## src/rtl/stereo_pkg.sv

```systemverilog
// Shared types and helpers for the stereovision output path.
// Sample slots are 24 bits wide; disparity-to-grey scaling saturates at 8'hFF.
package stereo_pkg;

    localparam int SAMPLE_SLOT_W = 24;

    typedef struct packed {
        logic [7:0] r;
        logic [7:0] g;
        logic [7:0] b;
    } rgb_slot_t;

    function automatic int calc_bpl(input int width, input int spc);
        return width / spc;
    endfunction

    // Left shift by sh; any set bit pushed past bit 7 clamps the result to full scale.
    function automatic logic [7:0] sat_shl(input logic [15:0] d, input logic [2:0] sh);
        logic [23:0] wide;
        wide = {8'd0, d} << sh;
        return (|wide[23:8]) ? 8'hFF : wide[7:0];
    endfunction

endpackage

```

## src/rtl/axis_skid_buffer.sv

```systemverilog
// Two-entry AXI4-Stream skid buffer with a registered s_ready.
// s_ready depends only on occupancy, so no combinational path runs from m_ready upstream.
module axis_skid_buffer #(
    parameter int DW = 98
) (
    input  logic          aclk,
    input  logic          aresetn,
    input  logic [DW-1:0] s_data,
    input  logic          s_valid,
    output logic          s_ready,
    output logic [DW-1:0] m_data,
    output logic          m_valid,
    input  logic          m_ready
);

    logic [DW-1:0] mem [2];
    logic          wr_ptr;
    logic          rd_ptr;
    logic [1:0]    count;
    logic [1:0]    count_next;
    logic          push;
    logic          pop;

    assign push    = s_valid & s_ready;
    assign pop     = m_valid & m_ready;
    assign m_valid = (count != 2'd0);
    assign m_data  = mem[rd_ptr];

    always_comb begin
        count_next = count;
        case ({push, pop})
            2'b10:   count_next = count + 2'd1;
            2'b01:   count_next = count - 2'd1;
            default: count_next = count;
        endcase
    end

    always_ff @(posedge aclk) begin
        if (!aresetn) begin
            mem[0]  <= '0;
            mem[1]  <= '0;
            wr_ptr  <= 1'b0;
            rd_ptr  <= 1'b0;
            count   <= 2'd0;
            s_ready <= 1'b0;
        end else begin
            if (push) begin
                mem[wr_ptr] <= s_data;
                wr_ptr      <= ~wr_ptr;
            end
            if (pop) rd_ptr <= ~rd_ptr;
            count   <= count_next;
            s_ready <= (count_next != 2'd2);
        end
    end

endmodule

```

## src/rtl/disp_stream_formatter.sv

```systemverilog
// Disparity stream to grey RGB: per-slot saturating gain, framing checks,
// sticky error flags and a frame counter, with a skid buffer toward the video sink.
module disp_stream_formatter
    import stereo_pkg::*;
#(
    parameter int WIDTH                 = 3840,
    parameter int HEIGHT                = 2160,
    parameter int MAX_SAMPLES_PER_CLOCK = 4,
    parameter int AXIS_TDATA_WIDTH      = 96,
    parameter int DATA_WIDTH            = 8
) (
    input  logic                        aclk,
    input  logic                        aresetn,
    input  logic [AXIS_TDATA_WIDTH-1:0] s_axis_tdata,
    input  logic                        s_axis_tvalid,
    input  logic                        s_axis_tuser,
    input  logic                        s_axis_tlast,
    output logic                        s_axis_tready,
    output logic [AXIS_TDATA_WIDTH-1:0] m_axis_tdata,
    output logic                        m_axis_tvalid,
    output logic                        m_axis_tuser,
    output logic                        m_axis_tlast,
    input  logic                        m_axis_tready,
    input  logic [2:0]                  gain_shift,
    input  logic                        err_clear,
    output logic                        err_early_eol,
    output logic                        err_late_eol,
    output logic                        err_sof,
    output logic [15:0]                 frame_count
);

    localparam int BPL = calc_bpl(WIDTH, MAX_SAMPLES_PER_CLOCK);
    localparam int XW  = (BPL > 1) ? $clog2(BPL) : 1;
    localparam int YW  = (HEIGHT > 1) ? $clog2(HEIGHT) : 1;
    localparam logic [XW-1:0] X_LAST = XW'(BPL - 1);
    localparam logic [YW-1:0] Y_LAST = YW'(HEIGHT - 1);

    logic [2:0]    gain_q;
    logic [2:0]    gain_eff;
    logic [XW-1:0] x;
    logic [YW-1:0] y;
    logic [XW-1:0] cur_x;
    logic [YW-1:0] cur_y;
    logic          accept;
    logic          at_last;
    logic          eol;
    logic          sof_bad;
    logic          early;
    logic          late;

    rgb_slot_t [MAX_SAMPLES_PER_CLOCK-1:0] pix;

    assign accept   = s_axis_tvalid & s_axis_tready;
    // The start-of-frame beat already runs at the newly latched gain.
    assign gain_eff = s_axis_tuser ? gain_shift : gain_q;

    genvar k;
    generate
        for (k = 0; k < MAX_SAMPLES_PER_CLOCK; k++) begin : g_lane
            logic [7:0] grey;
            logic       unused_hi;
            assign grey      = sat_shl(16'(s_axis_tdata[k*SAMPLE_SLOT_W +: DATA_WIDTH]), gain_eff);
            assign pix[k]    = '{r: grey, g: grey, b: grey};
            assign unused_hi = ^s_axis_tdata[k*SAMPLE_SLOT_W+DATA_WIDTH +: SAMPLE_SLOT_W-DATA_WIDTH];
        end
    endgenerate

    // A start-of-frame beat is evaluated as if it sat at (0,0).
    assign cur_x   = s_axis_tuser ? '0 : x;
    assign cur_y   = s_axis_tuser ? '0 : y;
    assign at_last = (cur_x == X_LAST);
    assign eol     = s_axis_tlast | at_last;
    assign sof_bad = s_axis_tuser & ((x != '0) | (y != '0));
    assign early   = s_axis_tlast & ~at_last;
    assign late    = at_last & ~s_axis_tlast;

    always_ff @(posedge aclk) begin
        if (!aresetn) begin
            gain_q        <= 3'd0;
            x             <= '0;
            y             <= '0;
            frame_count   <= 16'd0;
            err_early_eol <= 1'b0;
            err_late_eol  <= 1'b0;
            err_sof       <= 1'b0;
        end else begin
            if (accept) begin
                if (s_axis_tuser) begin
                    gain_q      <= gain_shift;
                    frame_count <= frame_count + 16'd1;
                end
                if (eol) begin
                    x <= '0;
                    y <= (cur_y == Y_LAST) ? '0 : cur_y + 1'b1;
                end else begin
                    x <= cur_x + 1'b1;
                    y <= cur_y;
                end
            end
            // A new error in the clearing cycle still sets its flag.
            err_early_eol <= (err_early_eol & ~err_clear) | (accept & early);
            err_late_eol  <= (err_late_eol  & ~err_clear) | (accept & late);
            err_sof       <= (err_sof       & ~err_clear) | (accept & sof_bad);
        end
    end

    axis_skid_buffer #(
        .DW(AXIS_TDATA_WIDTH + 2)
    ) u_skid (
        .aclk    (aclk),
        .aresetn (aresetn),
        .s_data  ({s_axis_tuser, s_axis_tlast, AXIS_TDATA_WIDTH'(pix)}),
        .s_valid (s_axis_tvalid),
        .s_ready (s_axis_tready),
        .m_data  ({m_axis_tuser, m_axis_tlast, m_axis_tdata}),
        .m_valid (m_axis_tvalid),
        .m_ready (m_axis_tready)
    );

endmodule

```

## config.mk

```make
export PLATFORM = ihp-sg13g2
export DESIGN_NAME = disp_stream_formatter
export DESIGN_NICKNAME = d
export VERILOG_FILES = /design/src/rtl/stereo_pkg.sv /design/src/rtl/axis_skid_buffer.sv /design/src/rtl/disp_stream_formatter.sv
export SDC_FILE = /design/constraint.sdc
export NUM_CORES = 1
export LEC_CHECK = 0
export BUFFER_PORTS_ARGS = -buffer_cell sg13g2_buf_4
export CAP_MARGIN = 40
export CORE_ASPECT_RATIO = 1.75
export CORE_MARGIN = 24
export CORE_UTILIZATION = 55
export DETAILED_ROUTE_END_ITERATION = 8
export PLACE_DENSITY = 0.87
export SLEW_MARGIN = 20
export SYNTH_ARGS = -nofsm -noshare
export SYNTH_HDL_FRONTEND = slang
export SYNTH_SLANG_ARGS = --single-unit
```

## constraint.sdc

```tcl
create_clock -name aclk -period 1.4 [get_ports aclk]
set_input_delay 0.07 -clock aclk [delete_from_list [all_inputs] [get_ports aclk]]
set_output_delay 0.07 -clock aclk [all_outputs]
set_load 0.005 [all_outputs]
```

==> results by group, run 1 <==
Synth
  • Synthesized instance count: 886
  • Unique masters post-synth: 38
  • Largest family of logic cells by synthesized area: simple AND/OR/NAND/NOR gates
  • Syn Area/Cell: 15.3 sq um
  • Yosys reg bits: 118
  • Top cells by area, synth: dfrbpq_1 43%, mux2_1 10%, o21ai_1 6.5%
  • Post-synthesis compound-gate area fraction: 13.6%
  • Post-synthesis xor/xnor area fraction: 2.25%
  • Yosys warns: 1
  • Synth top area share: 42.7%
  • Simple-gate area share of the yosys netlist: 20.8%
  • Mux contribution to synthesized area: 11.0%
  • Post-Syn Area: 13500 sq um
  • Register area share after synthesis: 42.7%
  • Post-synth top area cell: dfrbpq_1

Detailed routing
  • Post-Route WL: 32300 um
  • Drt first pass iters: 4
  • Total number of vias: 7275
  • Routed wire length per instance: 26.6 um
  • DR DRC count: 0
  • Iteration-0 DRC Markers: 563
  • Detail Route Antenna Nets: 0
  • Vias/cell: 6.00

Clock network
  • Clock transition at path regs: 0.02 ns
  • Num CTS Buffers: 49
  • Root Driver: buf_8
  • CTS tree: done
  • Clock network latency to the later pin of the worst-skew pair: 0.38 ns
  • Htree depth: 5
  • Clk buf depth: 3
  • CTS sink count: 118

Final layout
  • Post-layout util: 75.9%
  • Cell Count, Final, Fillers Out: 1213
  • Commonest non-fill, non-tap cell in the layout: buf_4
  • Fillers: 1003
  • Commonest cells after routing, fill and taps aside: 167 x buf_4, 118 x tiehi, 117 x dfrbpq_1
  • Finished Cell Area: 18300 sq um
  • Share of cells above drive strength 1: 20.7%
  • N_diodes: 0
  • Area occupied by registers: 5780 sq um
  • Layout area overhead: 35.3%
  • Fin nets: 1311
  • Multi-input gate area in the final layout: 6460 sq um

Floorplanning
  • IO Pins: 225
  • Placeable Area: 24100 sq um
  • Die Y: 255 um
  • Well Taps: 0
  • DIE WIDTH: 167 um
  • Initial Util: 56.1%
  • Die area: 42500 sq um
  • Site row count: 54

Status
  • Status: complete, but fails checks
  • Violated checks: max-fanout violations

Place
  • Post-DP HPWL: 25100 um
  • Post-place setup slack: 0.00547 ns
  • IO buf count: 160
  • Placed insts: 1144
  • GP Congestion: 0.586
  • DP Area: 16600 sq um

Pwr
  • Seq pwr share: 44.1%
  • Sw Ratio: 19.0%
  • Lkg Pwr: 518 nW
  • Pwr Density: 596 nW/um^2
  • VDD IR max: 13100 uV
  • Comb power frac: 12.2%
  • Internal: 8.84 mW
  • Overall power: 10.9 mW
  • Switching Power: 2.07 mW
  • Clock share of power: 43.7%

STA
  • Hold slack final: 0.00350 ns
  • Setup Skew: 0.0216 ns
  • Fin crit share: 98.1%
  • Final setup fails: 0
  • Relative slew margins: 88.0%
  • Slew Limit Fails: 0
  • Fin. Hold Viols: 0
  • Slack of the critical path: 0.0263 ns
  • Setup TNS: 0 ns
  • Max-fanout violation count: 1
  • Highest clock rate: 728 MHz
  • Clock period minus worst slack: 1.37 ns
  • Slew @ Worst Pin: 0.301 ns

Worst setup path
  • Startpoint Class: flip-flop
  • CP arrival: 1.61 ns
  • Endpoint required time on the critical path: 1.64 ns
  • Setup CP Type: reg -> reg
  • Critical Path Fanout Max: 8
  • CP Cell Sequence: mux2_1 > buf_2 > mux2_1 > a221oi_1 > nor2_2 > buf_1 > and2_1 > o21ai_1
  • CP Capture Type: flip-flop
  • Critical Path Max Stage Delay: 0.19 ns
  • CP max stage cell: mux2_1
  • Most frequent CP cell: mux2_1

GRT
  • Initial antenna violation count: 0
  • First-pass GRT wire length: 49600 um
  • All-layer global routing usage: 10.2%
  • Vias in the first global route: 7006
  • Largest net degree at the start of global routing: 17
  • Gr ovfl total: 0

Worst hold path
  • Hold Path Class: in -> reg

Flow run
  • Max_cap viols: 0
-- kinds of logic (layout without fill, tap and decap cells) --
logic type	after synthesis	in the layout
AOI/OAI and AO/OA	185	185
xor gates and xnor gates	21	21
buffers and inverters	171	381
DFF	118	118
muxes	79	79
other	1	118
and+or+nand+nor	311	311
-- synthesized netlist by cell type, drive strengths merged --
| master | instances |
|---|---|
| a21oi | 44 |
| tiehi | 1 |
| nand4 | 12 |
| a21o | 7 |
| mux4 | 3 |
| buf | 137 |
| nand2b | 3 |
| nand3 | 54 |
| a22oi | 21 |
| xnor2 | 9 |
| nor4 | 13 |
| nor2 | 60 |
| nand3b | 3 |
| or3 | 9 |
| or2 | 5 |
| nor3 | 12 |
| mux2 | 76 |
| xor2 | 12 |
| or4 | 3 |
| dfrbpq | 118 |
| nor2b | 8 |
| and4 | 9 |
| o21ai | 97 |
| nand2 | 79 |
| inv | 34 |
| a221oi | 16 |
| and2 | 32 |
| and3 | 9 |
-- sequential cells by signal, indices dropped and copies added, names as in the netlist, named ones only --
| name | count |
|---|---|
| gain_q | 3 |
| err_late_eol | 1 |
| u_skid.wr_ptr | 1 |
| u_skid.mem | 68 |
| y | 12 |
| u_skid.s_ready | 1 |
| u_skid.count | 2 |
| err_sof | 1 |
| x | 10 |
| err_early_eol | 1 |
| frame_count | 16 |
| u_skid.rd_ptr | 1 |
-- power groups by stage --
stage | Sequential (mW) | Clock (mW) | Combinational, mW
2_1_floorplan | 4.81 | 0 | 0.741
5_1_grt | 4.82 | 4.98 | 1.44
3_5_place_dp | 4.84 | 0 | 1.29
6_report | 4.81 | 4.77 | 1.33
3_3_place_gp | 4.83 | 0 | 1.26
4_1_cts | 4.81 | 4.79 | 1.32
-- repair_timing --
item / 4_1_cts / 5_1_grt
endpoints found under the setup margin: 30 / 37
gates resized for setup: 2 / 3
pin swaps: 0 / 5
hold buffers: 6 / 1
setup buffers: 0 / 3
hold endpoints to repair: 13 / 1
-- critical path, delay by kind of cell, from the launching register on --
| kind | cells | cell delay, ns |
|---|---|---|
| flip-flops | 1 | 0.18 |
| AO/OA/AOI/OAI | 2 | 0.27 |
| buffers and inverters | 2 | 0.27 |
| multiplexers | 2 | 0.32 |
| AND/OR/NAND/NOR | 2 | 0.22 |
-- final cells by class --
type | count | share of cell area [%]
multi-input combinational | 596 | 35.3
sequential | 118 | 31.6
timing repair buffer | 288 | 18.9
clock buffer | 49 | 8.22
tie | 118 | 4.68
inverter | 34 | 1.02
clock inverter | 10 | 0.297
-- metal layers --
layer	up-vias	track usage, %	wire length (um)
Metal5	-	0	1
Metal4	2	0.537	1830
Metal3	287	13.9	12900
Metal2	3339	28.0	17600
Metal1	3647	-	-
-- final timing paths --
kind	startpoint	end	slack, ns	depth (start not counted)
min reg2reg	u_skid.mem[0][91]	u_skid.mem[0][91]	0.28	2
min	gain_shift[0]	gain_q[0]	0.003	3
max reg2reg	gain_q[0]	u_skid.mem[1][19]	0.03	8
max	gain_q[0]	u_skid.mem[1][19]	0.03	8
No activity file was read; power rests on OpenSTA's default activity.
==> inputs of run 2 (changes only) <==
- CTS_BUF_LIST: default -> sg13g2_buf_4 sg13g2_buf_8
==> results by group, run 2 (synthesized netlist as in run 1, its figures left out) <==
Status
  • Status: complete, but fails checks (unchanged)
  • Violated checks: max-fanout violations (unchanged)

Worst setup path
  • Buf/Inv on CP: 2 (unchanged)
  • CP arrival: 1.53 ns (was 1.61 ns)
  • Most frequent CP cell: mux2_1 (unchanged)
  • Endpoint required time on the critical path: 1.57 ns (was 1.64 ns)
  • R2R cell count: 8 (unchanged)
  • Reg2Reg Setup Slack: 0.04 ns (was 0.03 ns)
  • Worst reg2reg path endpoint: u_skid.mem[1][19] (unchanged)
  • Critical Path Fanout Max: 8 (unchanged)
  • CP max stage cell: mux2_1 (unchanged)
  • CP Cell Sequence: mux2_1 > buf_2 > mux2_1 > a221oi_1 > nor2_2 > buf_1 > and2_1 > o21ai_1 (unchanged)
  • Setup CP Type: reg -> reg (unchanged)
  • CP top delay family: multiplexers (unchanged)
  • Startpoint Class: flip-flop (unchanged)
  • CP Capture Type: flip-flop (unchanged)
  • Critical Path Max Stage Delay: 0.19 ns (about the same)
  • Critical R2R Launch: gain_q[0] (unchanged)

Place
  • Placed insts: 1144 (unchanged)
  • Post-place setup slack: 0.00547 ns (unchanged)
  • GP Congestion: 0.586 (unchanged)
  • Post-DP HPWL: 25100 um (unchanged)
  • DP Area: 16600 sq um (unchanged)
  • IO buf count: 160 (unchanged)

STA
  • Max-fanout violation count: 1 (unchanged)
  • Slack of the critical path: 0.0420 ns (was 0.0263 ns)
  • Final setup fails: 0 (unchanged)
  • Clock period minus worst slack: 1.36 ns (was 1.37 ns)
  • Slew Limit Fails: 0 (unchanged)
  • Setup TNS: 0 ns (unchanged)
  • Fin crit share: 97.0% (was 98.1%)
  • Highest clock rate: 736 MHz (was 728 MHz)
  • Setup Skew: 0.0116 ns (was 0.0216 ns)
  • Relative slew margins: 88.4% (was 88.0%)
  • Slew @ Worst Pin: 0.291 ns (was 0.301 ns)
  • Fin. Hold Viols: 0 (unchanged)
  • Hold slack final: 0.0261 ns (was 0.00350 ns)

Final layout
  • Largest registers: u_skid.mem: 68 flops, frame_count: 16 flops, y: 12 flops (unchanged)
  • Biggest register: u_skid.mem (unchanged)
  • Finished Cell Area: 18000 sq um (was 18300 sq um)
  • Share of cells above drive strength 1: 21.1% (was 20.7%)
  • Max reg flops: 68 (unchanged)
  • Cell Count, Final, Fillers Out: 1216 (was 1213)
  • Layout area overhead: 32.8% (was 35.3%)
  • Commonest cells after routing, fill and taps aside: 169 x buf_4, 118 x dfrbpq_1, 118 x tiehi (was 167 x buf_4, 118 x tiehi, 117 x dfrbpq_1)
  • Commonest non-fill, non-tap cell in the layout: buf_4 (unchanged)
  • Fin nets: 1314 (was 1311)
  • N_diodes: 0 (unchanged)

Detailed routing
  • Iteration-0 DRC Markers: 641 (was 563)
  • WL Metal3: 12800 um (was 12900 um)
  • Detail Route Antenna Nets: 0 (unchanged)
  • Total number of vias: 7219 (was 7275)
  • Metal4 Wirelength: 2190 um (was 1830 um)
  • Routed wire length per instance: 26.2 um (was 26.6 um)
  • Vias/cell: 5.94 (was 6.00)
  • Drt first pass iters: 5 (was 4)
  • Metal2 WL: 16900 um (was 17600 um)
  • Post-Route WL: 31900 um (was 32300 um)
  • DR DRC count: 0 (unchanged)

Pwr
  • VDD IR max: 11400 uV (was 13100 uV)
  • Pwr Density: 552 nW/um^2 (was 596 nW/um^2)
  • Lkg Pwr: 521 nW (was 518 nW)

Floorplanning
  • Die area: 42500 sq um (unchanged)
  • Site row count: 54 (unchanged)
  • Well Taps: 0 (unchanged)
  • Initial Util: 56.1% (unchanged)
  • DIE WIDTH: 167 um (unchanged)
  • Placeable Area: 24100 sq um (unchanged)
  • IO Pins: 225 (unchanged)
  • Die Y: 255 um (unchanged)

Clock network
  • Num CTS Buffers: 49 (unchanged)
  • Htree depth: 5 (unchanged)
  • Root Driver: buf_8 (unchanged)
  • Clk buf depth: 3 (unchanged)
  • CTS tree: done (unchanged)
  • CTS sink count: 118 (unchanged)
  • Clock network latency to the later pin of the worst-skew pair: 0.30 ns (was 0.38 ns)
  • Clock transition at path regs: 0.02 ns (about the same)

Worst hold path
  • Hold path cells: 4 (was 3)
  • Hold Startpoint: err_clear (was gain_shift[0])
  • Hold Path Class: in -> reg (unchanged)
  • Hold Path End: err_early_eol (was gain_q[0])

Flow run
  • Max_cap viols: 0 (unchanged)

GRT
  • Initial antenna violation count: 0 (unchanged)
  • Gr ovfl total: 0 (unchanged)
  • All-layer global routing usage: 9.98% (was 10.2%)
  • Largest net degree at the start of global routing: 17 (unchanged)
  • First-pass GRT wire length: 48900 um (was 49600 um)
  • Vias in the first global route: 7005 (was 7006)
## run 2: how the worst max path moves through the flow
stage	start	endpoint	slack (ns)	cells past startpoint
detailed placement	s_axis_tuser	u_skid.mem[0][23]	0.005	8
finish	gain_q[0]	u_skid.mem[1][19]	0.04	8
global route	gain_q[1]	u_skid.mem[1][41]	-0.03	8
CTS	gain_q[1]	u_skid.mem[0][40]	0.03	7
floorplan	x[0]	y[9]	0.15	10
global placement	s_axis_tuser	u_skid.mem[0][40]	0.04	7
## run 2: through the flow
stage / utilization (%) / total power, mW
global placement: 68.8 / 6.10
floorplan: - / 5.55
detailed placement: 68.8 / 6.13
CTS: 74.0 / 9.92
global route: 74.5 / 10.2
finish: 74.5 / 9.92
## run 2: tightest hold or removal path, stage by stage
cell	delay, ns
buf_4	0.06
inv_1	0.05
a21oi_1	0.07
nor2_1	0.03
## run 2: power by group
group / internal (mW) / total, mW / switching [mW]
clock: 2.57 / 3.78 / 1.20
sequential: 4.75 / 4.81 / 0.0589
combinational: 0.693 / 1.33 / 0.638
total: 8.02 / 9.92 / 1.90
## run 2: metal layers
layer,GRT usage [%],share of wire [%],vias to the layer above
Metal1,-,-,3656
Metal2,27.1,53,3254
Metal3,13.9,40,304
Metal4,0.558,6.9,5
Metal5,0,0.016,-
## run 2: layout make-up
class | instances | area [sq um]
clock buffers | 49 | 1160
fillers | 1064 | 6130
inverters | 34 | 187
flip-flops and latches | 118 | 5780
clock inverters | 10 | 54.4
tie cells | 118 | 856
repair buffers | 291 | 3450
multi-input cells | 596 | 6480
## run 2: timing repair
action                                  in CTS  in global routing
resized for setup                            1                  8
pin swaps                                    1                 11
hold buffers                                 2                  0
endpoints found under the setup margin       1                 67
endpoints found under the hold margin        2                  0
setup buffers                                1                 10
==> inputs of run 3 (changes only) <==
- SETUP_SLACK_MARGIN: default -> 0.15
==> results by group, run 3 (synthesized netlist as in run 1, its figures left out) <==
Worst setup path
  • CP Cell Sequence: mux2_2 > buf_8 > buf_8 > nor4_2 > a22oi_1 > buf_1 > a221oi_1 > o21ai_1 (was mux2_1 > buf_2 > mux2_1 > a221oi_1 > nor2_2 > buf_1 > and2_1 > o21ai_1)
  • CP arrival: 1.53 ns (about the same)
  • CP Launch Point: gain_q[1] (was gain_q[0])
  • CP max stage cell: a221oi_1 (was mux2_1)
  • Setup CP Type: reg -> reg (unchanged)
  • CP Capture Type: flip-flop (unchanged)
  • Most frequent CP cell: buf_8 (was mux2_1)
  • Buf/Inv on CP: 3 (was 2)
  • CP top delay family: compound AO/OA/AOI/OAI gates (was multiplexers)
  • R2R cell count: 8 (unchanged)
  • Critical Path Fanout Max: 8 (unchanged)
  • Levels on crit path: 8 (unchanged)
  • Startpoint Class: flip-flop (unchanged)
  • Critical R2R Launch: gain_q[1] (was gain_q[0])
  • Critical Path Max Stage Delay: 0.24 ns (was 0.19 ns)
  • Endpoint required time on the critical path: 1.58 ns (was 1.57 ns)

Worst hold path
  • Hold Path Class: in -> reg (unchanged)
  • Hold Startpoint: err_clear (unchanged)
  • Hold path cells: 4 (unchanged)

Status
  • Status: complete, but fails checks (unchanged)
  • Violated checks: max-fanout violations (unchanged)

STA
  • Fin crit share: 96.2% (was 97.0%)
  • Slew @ Worst Pin: 0.248 ns (was 0.291 ns)
  • Relative slew margins: 90.1% (was 88.4%)
  • RSZ-0062 raised after global routing: true
  • Final setup fails: 0 (unchanged)
  • Max-fanout violation count: 1 (unchanged)
  • Clock period minus worst slack: 1.35 ns (was 1.36 ns)
  • Hold slack final: 0.0284 ns (was 0.0261 ns)
  • Slew Limit Fails: 0 (unchanged)
  • Highest clock rate: 742 MHz (was 736 MHz)
  • Setup TNS: 0 ns (unchanged)
  • Setup Skew: 0.0213 ns (was 0.0116 ns)
  • Fin. Hold Viols: 0 (unchanged)
  • Slack of the critical path: 0.0532 ns (was 0.0420 ns)

Clock network
  • Clk buf depth: 3 (unchanged)
  • Num CTS Buffers: 49 (unchanged)
  • Htree depth: 5 (unchanged)
  • CTS tree: done (unchanged)
  • CTS sink count: 118 (unchanged)
  • Clock network latency to the later pin of the worst-skew pair: 0.31 ns (was 0.30 ns)
  • Root Driver: buf_8 (unchanged)
  • Clock transition at path regs: 0.02 ns (about the same)

GRT
  • Gr ovfl total: 0 (unchanged)
  • Vias in the first global route: 7115 (was 7005)
  • Initial antenna violation count: 0 (unchanged)
  • Largest net degree at the start of global routing: 17 (unchanged)
  • All-layer global routing usage: 10.3% (was 9.98%)
  • First-pass GRT wire length: 50200 um (was 48900 um)

Pwr
  • VDD IR max: 9530 uV (was 11400 uV)
  • Lkg Pwr: 502 nW (was 521 nW)
  • Overall power: 10.0 mW (was 9.92 mW)
  • Pwr Density: 542 nW/um^2 (was 552 nW/um^2)

Detailed routing
  • Metal4 Wirelength: 2290 um (was 2190 um)
  • Highest routed layer: Metal5 (unchanged)
  • Routed wire length per instance: 26.9 um (was 26.2 um)
  • WL Metal3: 13500 um (was 12800 um)
  • Metal2 WL: 17900 um (was 16900 um)
  • Iteration-0 DRC Markers: 618 (was 641)
  • Detail Route Antenna Nets: 0 (unchanged)
  • Post-Route WL: 33600 um (was 31900 um)
  • Drt first pass iters: 5 (unchanged)
  • Total number of vias: 7672 (was 7219)
  • Vias/cell: 6.13 (was 5.94)
  • DR DRC count: 0 (unchanged)

Flow run
  • Max_cap viols: 0 (unchanged)

Final layout
  • Layout area overhead: 36.9% (was 32.8%)
  • Largest registers: u_skid.mem: 68 flops, frame_count: 16 flops, y: 12 flops (unchanged)
  • Max reg flops: 68 (unchanged)
  • Commonest non-fill, non-tap cell in the layout: buf_4 (unchanged)
  • Share of cells above drive strength 1: 25.7% (was 21.1%)
  • Biggest register: u_skid.mem (unchanged)
  • Fin nets: 1349 (was 1314)
  • Fillers: 1013 (was 1064)
  • Commonest cells after routing, fill and taps aside: 165 x buf_4, 118 x tiehi, 110 x buf_1 (was 169 x buf_4, 118 x dfrbpq_1, 118 x tiehi)
  • N_diodes: 0 (unchanged)

Place
  • IO buf count: 160 (unchanged)
  • Post-place setup slack: -0.0168 ns (was 0.00547 ns)
  • Post-DP HPWL: 25200 um (was 25100 um)
  • GP Congestion: 0.582 (was 0.586)

Floorplanning
  • Initial Util: 56.1% (unchanged)
  • Well Taps: 0 (unchanged)
  • DIE WIDTH: 167 um (unchanged)
  • Placeable Area: 24100 sq um (unchanged)
  • Die area: 42500 sq um (unchanged)
  • IO Pins: 225 (unchanged)
  • Die Y: 255 um (unchanged)
  • Site row count: 54 (unchanged)
run 3: area by class of cell:
cell class	instances	area [sq um]	share of cell area [%]
timing repair buffer	326	3870	20.9
tie	118	856	4.62
multi-input combinational	596	6600	35.6
sequential	118	5800	31.3
clock buffer	49	1160	6.24
inverter	34	187	1.01
clock inverter	10	54.4	0.294
run 3: worst register-to-register path: cells and delay by family (launching register included):
kind	cells	stage delay, ns
compound gates	3	0.47
buf+inv	3	0.29
mux	1	0.19
flops	1	0.18
simple gates	1	0.09
run 3: path summary, 6_finish.rpt:
| kind | end | slack, ns |
|---|---|---|
| hold reg to reg | u_skid.mem[0][43] | 0.28 |
| hold / removal | err_early_eol | 0.03 |
| setup / recovery | u_skid.mem[1][89] | 0.05 |
| setup reg to reg | u_skid.mem[1][89] | 0.05 |
run 3: where the power goes:
| group | internal, mW | switching, mW | total, mW |
|---|---|---|---|
| clock | 2.57 | 1.24 | 3.81 |
| sequential | 4.75 | 0.0637 | 4.81 |
| combinational | 0.742 | 0.674 | 1.42 |
| total | 8.07 | 1.97 | 10.0 |
run 3: routing by layer:
metal	vias up	global-route usage [%]
Metal4	2	0.126
Metal1	3735	-
Metal5	-	0
Metal2	3549	28.4
Metal3	386	14.2
run 3: timing repair:
action	4_1_cts	5_1_grt
pin swaps	22	42
hold endpoints to repair	2	1
resized for setup	39	43
gates cloned	0	0
setup buffers	24	22
setup endpoints to repair	139	129
hold buffers	2	1
run 3: per-stage QoR:
step	utilization, %	std cells	area [sq um]
after detailed placement	68.7	1143	16600
final	76.9	1251	18500
after floorplan	-	1003	14400
after CTS	75.3	1228	18200
after global routing	76.9	1251	18500
after global placement	68.7	1143	16600
